`src/rtl/seq_restoring_divider.sv`:
```
// Iterative unsigned restoring divider, one quotient bit per clock.
// Optional DIV_ZERO_FLAG_EN: early-out on b==0 with a div_zero flag.
module seq_restoring_divider #(
  parameter int N = 16
) (
  input  logic           clk,
  input  logic           rst,
  input  logic           start,
  input  logic [2*N-1:0] S,
  input  logic [N-1:0]   b,
  output logic           busy,
  output logic           done,
  output logic [2*N-1:0] q,
  output logic [N-1:0]   r
`ifdef DIV_ZERO_FLAG_EN
  ,
  output logic           div_zero
`endif
);

  localparam int CW = $clog2(2*N);

  typedef enum logic [1:0] {
    IDLE,
    RUN,
    FIN
  } state_t;

  state_t         state;
  logic [2*N-1:0] dvd;
  logic [N-1:0]   dvs;
  logic [N-1:0]   rem;
  logic [CW-1:0]  cnt;
`ifdef DIV_ZERO_FLAG_EN
  logic           dz_pend;
`endif

  logic [N:0]     rem_ext;
  logic           ge;
  logic [N-1:0]   rem_nxt;
  logic [2*N-1:0] dvd_nxt;
  logic           last;

  // dividend register doubles as quotient shifter
  always_comb begin
    rem_ext = {rem, dvd[2*N-1]};
    ge      = rem_ext >= {1'b0, dvs};
    rem_nxt = ge ? (rem_ext[N-1:0] - dvs) : rem_ext[N-1:0];
    dvd_nxt = {dvd[2*N-2:0], ge};
    last    = cnt == CW'(2*N-1);
  end

  assign busy = state != IDLE;

  always_ff @(posedge clk) begin
    if (rst) begin
      state <= IDLE;
      done  <= 1'b0;
      q     <= '0;
      r     <= '0;
      dvd   <= '0;
      dvs   <= '0;
      rem   <= '0;
      cnt   <= '0;
`ifdef DIV_ZERO_FLAG_EN
      dz_pend  <= 1'b0;
      div_zero <= 1'b0;
`endif
    end else begin
      done <= 1'b0;
      unique case (state)
        IDLE: begin
          if (start) begin
            dvd   <= S;
            dvs   <= b;
            rem   <= '0;
            cnt   <= '0;
            state <= RUN;
`ifdef DIV_ZERO_FLAG_EN
            dz_pend  <= b == '0;
            div_zero <= 1'b0;
`endif
          end
        end
        RUN: begin
`ifdef DIV_ZERO_FLAG_EN
          if (dz_pend) begin
            q        <= '1;
            r        <= dvd[N-1:0];
            div_zero <= 1'b1;
            done     <= 1'b1;
            dz_pend  <= 1'b0;
            state    <= FIN;
          end else begin
`else
          begin
`endif
            dvd <= dvd_nxt;
            rem <= rem_nxt;
            cnt <= cnt + 1'b1;
            if (last) begin
              q     <= dvd_nxt;
              r     <= rem_nxt;
              done  <= 1'b1;
              state <= FIN;
            end
          end
        end
        FIN: state <= IDLE;
        default: state <= IDLE;
      endcase
    end
  end

endmodule

```
`config.mk`:
```
export PLATFORM = asap7
export DESIGN_NAME = seq_restoring_divider
export DESIGN_NICKNAME = d
export VERILOG_FILES = /design/src/rtl/seq_restoring_divider.sv
export SDC_FILE = /design/constraint.sdc
export NUM_CORES = 1
export LEC_CHECK = 0
export BUFFER_PORTS_ARGS = -buffer_cell BUFx2_ASAP7_75t_R
export CORE_AREA = 1 1 18.7 18.9
export CORNER = TC
export CTS_CLUSTER_DIAMETER = 50
export DETAILED_ROUTE_END_ITERATION = 6
export DIE_AREA = 0 0 19.7 19.9
export GPL_TIMING_DRIVEN = 0
export PLACE_DENSITY_LB_ADDON = 0.3
export SYNTH_ARGS = -nofsm -noshare
export SYNTH_HDL_FRONTEND = slang
export SYNTH_SLANG_ARGS = --single-unit
```
`constraint.sdc`:
```
# times in ps, capacitances in fF
create_clock -name clk -period 570 [get_ports clk]
set_input_delay 57 -clock clk [delete_from_list [all_inputs] [get_ports clk]]
set_output_delay 57 -clock clk [all_outputs]
set_load 1 [all_outputs]
```
== Word-level counts from Yosys, hierarchy flattened ==
Index checks and enable logic that the tools add are counted.
Word-level totals
  register bits: 120
  bits in latches: 0
  memory bits (writable): 0
  ROM bits: 0
  input bits: 51
  output and inout bits: 50
  word-level logic and storage cells: 35
  memories kept: 0
Operators by class
  add/subtract/negate cells: 2
  multiply operators: 0
  div/mod/pow operators: 0
  order comparisons: 1
  equal/unequal tests: 4
  shift-type cells: 0
  mux-type cells: 11
  bitwise gates (word level): 1
  reduce and logical (&&, ||, !) cells: 8
Operators by type and width (count)
  $pmux W32 S2: 1
  $mux W16: 2
  $mux W32: 1
  $pmux W16 S2: 1
  $ge A17 B16 Y1: 1
  $sub A16 B16 Y16: 1
  $pmux W5 S2: 1
  $reduce_and A2 Y1: 4
  $add A5 B1 Y5 const B: 1
  $eq A5 B5 Y1 const B: 1
  $mux W5: 1
  $mux W2: 2
  $ne A2 B2 Y1 const B: 2
  $pmux W2 S2: 1
  $reduce_bool A2 Y1: 2
  $eq A2 B1 Y1 const B: 1
  $logic_not A2 Y1: 1
  $reduce_or A2 Y1: 1
  $mux W1: 1
  $not A1 Y1: 1

== Logic depth before layout (Yosys ltp) ==
  depth in word-level cells: 3
  depth in mapped cells: 10
  gate-level depth less buffers: 10

== Worst setup path before layout ==
No wires, ideal clock.
  path kind: register -> register
  from: register dvs[12]
  to: register rem[9]
  setup time: 20.6 ps
  arrival time: 319.5 ps
  data required time: 549.4 ps
  path slack: 229.9 ps
  cell stages (with the launch flop): 9
  buffers on the path: 1
  clock period less this slack: 340.1 ps
  cells stage by stage: DFFHQNx1 -> XNOR2x1 -> AND2x4 -> AO32x2 -> AO221x1 -> AO31x2 -> BUFx3 -> OA33x2 -> NAND2x2
Between the ends
  longest elaborated chain between the ends: 3
RTL lines
  start: declaration: RTL line 31  | logic [N-1:0] dvs;
  start signal: assignment: RTL line 62  | dvs <= '0;
  start signal: assignment: RTL line 75  | dvs <= b;
  $ge A17 B16 Y1: RTL line 47  | ge = rem_ext >= {1'b0, dvs};
  $mux W16: RTL line 48  | rem_nxt = ge ? (rem_ext[N-1:0] - dvs) : rem_ext[N-1:0];
  $pmux W16 S2: RTL line 71  | unique case (state)
  end signal: assignment: RTL line 99  | rem <= rem_nxt;
  end: declaration: RTL line 32  | logic [N-1:0] rem;
Every way passes these cells.
A chain may end at the register's enable or synchronous reset.

== Worst setup path in the final report ==
  from: register dvs[2]
  to: register rem[12]
Between the ends
  longest elaborated chain between the ends: 3
  elaborated cells between the ends (all ways): 4
  classes of those cells: 1 x add/sub; 1 x order compare; 2 x mux
RTL lines (RTL line)
  $sub A16 B16 Y16 / $ge A17 B16 Y1 (equally long branches): 48, 47
  $mux W16 (*): 48
  $pmux W16 S2 (*): 71
Every way passes the cells marked *; elsewhere a longest branch is shown, timed or not.

==> results.ini <==
[critical_path]
worstSetupEndpoint=rem[12]$_SDFFE_PP0P_
cp.arrival_ps=448
worstSetupStartpoint=dvs[2]$_SDFFE_PP0P_
reg2reg_to=rem[12]$_SDFFE_PP0P_
path_class=flip-flop to flip-flop
r2r-start=dvs[2]$_SDFFE_PP0P_
rr_worst_depth=8
cp-end-kind=flip-flop
r2r_slack_ps=193
cp_data_required_time_ps=640
start_kind=flip-flop
crit_fanout=10

[drt]
vias=7008
ant_nets=0
via_per_inst=7.34
post_drt_wl_per_cell_um=2.41
post-route-drc-count=0
drt_pass1_iterations=4
routed_wirelength_um=2300
drt_iter0_drc=226

[clock_network]
clk_latency_ps=86
cts_buffers=17
htree_levels=4
tritoncts=done
cts-root-buf=BUFx4
cts.clk_slew.worst_paths_ps=16
cts_sinks=120
clock_path_buffers=2
postCtsSetupBuffers=0

[cells_and_area]
area_growth_pct=19.0
drive_gt1_frac=0.409
nets=862
diodes=0
final_cell_mix=BUFx2, DFFHQNx1, INVx1, NAND2x1, OA211x2
instances_no_fill=955
final_common_cell=BUFx2

[sta]
worst_pin_slew_ps=89.4
setup_viol=0
finClkSkew_ps=6.74
drv_slew=0
timing.fmax_mhz=2650
fin_crit_ps=377
slew_headroom=0.721
rsz0062_at_grt=no
fin_setup_tns_ps=0
finalHoldViolations=0
setup_ws_ps=193
period_share=0.662

[logic_synthesis]
syn_inst=677
ys_seq_area_frac=0.380
netlist-cell-type-count=44
syn-cell-area_um2=92.1
syn_area_per_cell_um2=0.136
ys_seq_elements=120
yosysWarnings=1
synth_nets=729

[placement]
place.gp.congestion=0.576
pre_cts_slack_ps=197
dp_hpwl_um=1680
portBuffers=99
place_inst=908

[floorplan]
initial_core_util=0.293
die_area_um2=392
pin_count=101
die_width_um=19.7
die_h_um=19.9
num_rows=66
core_area_um2=315

[run]
cap_violations=0

[hold_path]
hp-class=input pin to flip-flop

[global_routing]
overflow=0
grt_start_max_net_pins=17
grt_pass1_wl_um=3420
grt_pass1_vias=6333
grt_usage=0.0713

[pwr]
irDropWorstVdd_mv=1.89
power_density_nw_per_um2=6380
power.leakage_nw=93.8

[outcome]
status=completed

-- metal layers --
| metal | wire length (µm) | up-vias | global-route usage |
|---|---|---|---|
| M7 | 0 | - | 0 |
| M4 | 175 | 86 | 0.0260 |
| M5 | 94 | 0 | 0.0219 |
| M6 | 0 | 0 | 0 |
| M3 | 1070 | 330 | 0.136 |
| M2 | 961 | 3895 | 0.165 |
| M1 | - | 2697 | - |
-- logic make-up after synthesis --
logic type,after synthesis,synth area share
AND/OR/NAND/NOR,185,0.183
buffers and inverters,127,0.0763
adder cells (fa/ha/maj),3,0.00507
XOR/XNOR,22,0.0385
flip-flops,120,0.380
AO/OA/AOI/OAI,220,0.318
-- power breakdown --
group	switching (mW)	total, mW	internal, mW
clock network	0.119	0.269	0.150
logic	0.0809	0.152	0.0709
registers	0.0140	0.279	0.265
-- synthesized netlist by cell type --
| cell | instances | share of area |
|---|---|---|
| AND3x2 | 1 | 0.0011 |
| FAx1 | 1 | 0.0022 |
| NAND2x1 | 74 | 0.070 |
| AND2x2 | 29 | 0.028 |
| OR3x1 | 10 | 0.0095 |
| AO31x2 | 2 | 0.0051 |
| BUFx6f | 1 | 0.0016 |
| AO211x2 | 2 | 0.0051 |
| DFFHQNx1 | 120 | 0.38 |
| AO21x2 | 2 | 0.0022 |
| AND5x1 | 1 | 0.0013 |
| AND2x4 | 1 | 0.0016 |
| OR4x1 | 1 | 0.0011 |
| AOI22x1 | 1 | 0.0016 |
| OAI22x1 | 32 | 0.051 |
| INVx1 | 79 | 0.038 |
| AND4x1 | 12 | 0.013 |
| AO22x1 | 10 | 0.014 |
| INVx2 | 2 | 0.0013 |
| AO32x1 | 22 | 0.028 |
| AO32x2 | 1 | 0.0014 |
| AO21x1 | 18 | 0.017 |
| AOI211x1 | 33 | 0.063 |
| OAI21x1 | 7 | 0.0089 |
| OA31x2 | 1 | 0.0024 |
| AND3x1 | 25 | 0.024 |
| BUFx2 | 43 | 0.034 |
| AOI221x1 | 1 | 0.0022 |
| AO221x1 | 17 | 0.027 |
| BUFx3 | 2 | 0.0019 |
| OA33x2 | 1 | 0.0016 |
| XNOR2x2 | 17 | 0.030 |
| AOI21x1 | 6 | 0.0076 |
| OA211x2 | 56 | 0.071 |
| XOR2x2 | 4 | 0.0070 |
| OR5x1 | 2 | 0.0025 |
| MAJx2 | 2 | 0.0028 |
| NAND2x2 | 1 | 0.0016 |
| OA22x2 | 1 | 0.0016 |
| OA21x2 | 7 | 0.0078 |
| OR2x2 | 15 | 0.014 |
| XNOR2x1 | 1 | 0.0019 |
| NAND3x1 | 3 | 0.0052 |
| NOR2x1 | 10 | 0.0095 |
-- critical path, cell delays in order, from the launching register on --
cell      delay (ps)
DFFHQNx1          76
INVx2             19
OA211x2           35
AOI211x1          46
AO211x2           56
AO31x2            35
BUFx6f            27
AND4x1            39
AO21x2            25
-- flip-flops by register name (all words and copies together) (netlist names) --
name,count
cnt,5
dvd,32
rem,16
r,16
done,1
dvs,16
state,2
q,32
-- final cells by class --
class,instances,area [µm²]
buffer,46,3.46
clock buffer,21,3.92
clock inverter,11,1.46
fill,1506,205
inverter,81,3.57
multi-input combinational,430,50.1
sequential,120,35.0
tap,132,3.85
timing repair buffer,114,8.31
-- timing repair --
| item | in CTS | in global routing |
|---|---|---|
| gates resized for setup | 0 | 0 |
| hold buffers | 0 | 15 |
| endpoints found under the hold margin | 0 | 15 |
-- metrics by stage --
stage               instance area [µm²]  utilization  power, mW  hold WS (ps)
floorplan                          92.1            -      0.409          50.6
global placement                    103        0.328      0.436          52.6
detailed placement                  103        0.328      0.436          52.7
CTS                                 109        0.345      0.702          1.19
global route                        110        0.348      0.720          2.14
finish                              110        0.348      0.700          7.53
-- how the worst min path moves through the flow --
| stage | cells after the start | slack (ps) | to | from |
|---|---|---|---|---|
| floorplan | 1 | 51 | q[29]$_SDFFE_PP0P_ | q[29]$_SDFFE_PP0P_ |
| global placement | 1 | 53 | q[1]$_SDFFE_PP0P_ | q[1]$_SDFFE_PP0P_ |
| detailed placement | 1 | 53 | q[22]$_SDFFE_PP0P_ | q[22]$_SDFFE_PP0P_ |
| CTS | 2 | 1 | dvs[14]$_SDFFE_PP0P_ | b[14] |
| global route | 2 | 2 | dvs[11]$_SDFFE_PP0P_ | b[11] |
| finish | 2 | 8 | dvs[11]$_SDFFE_PP0P_ | b[11] |
(Power assumes the default switching activity.)
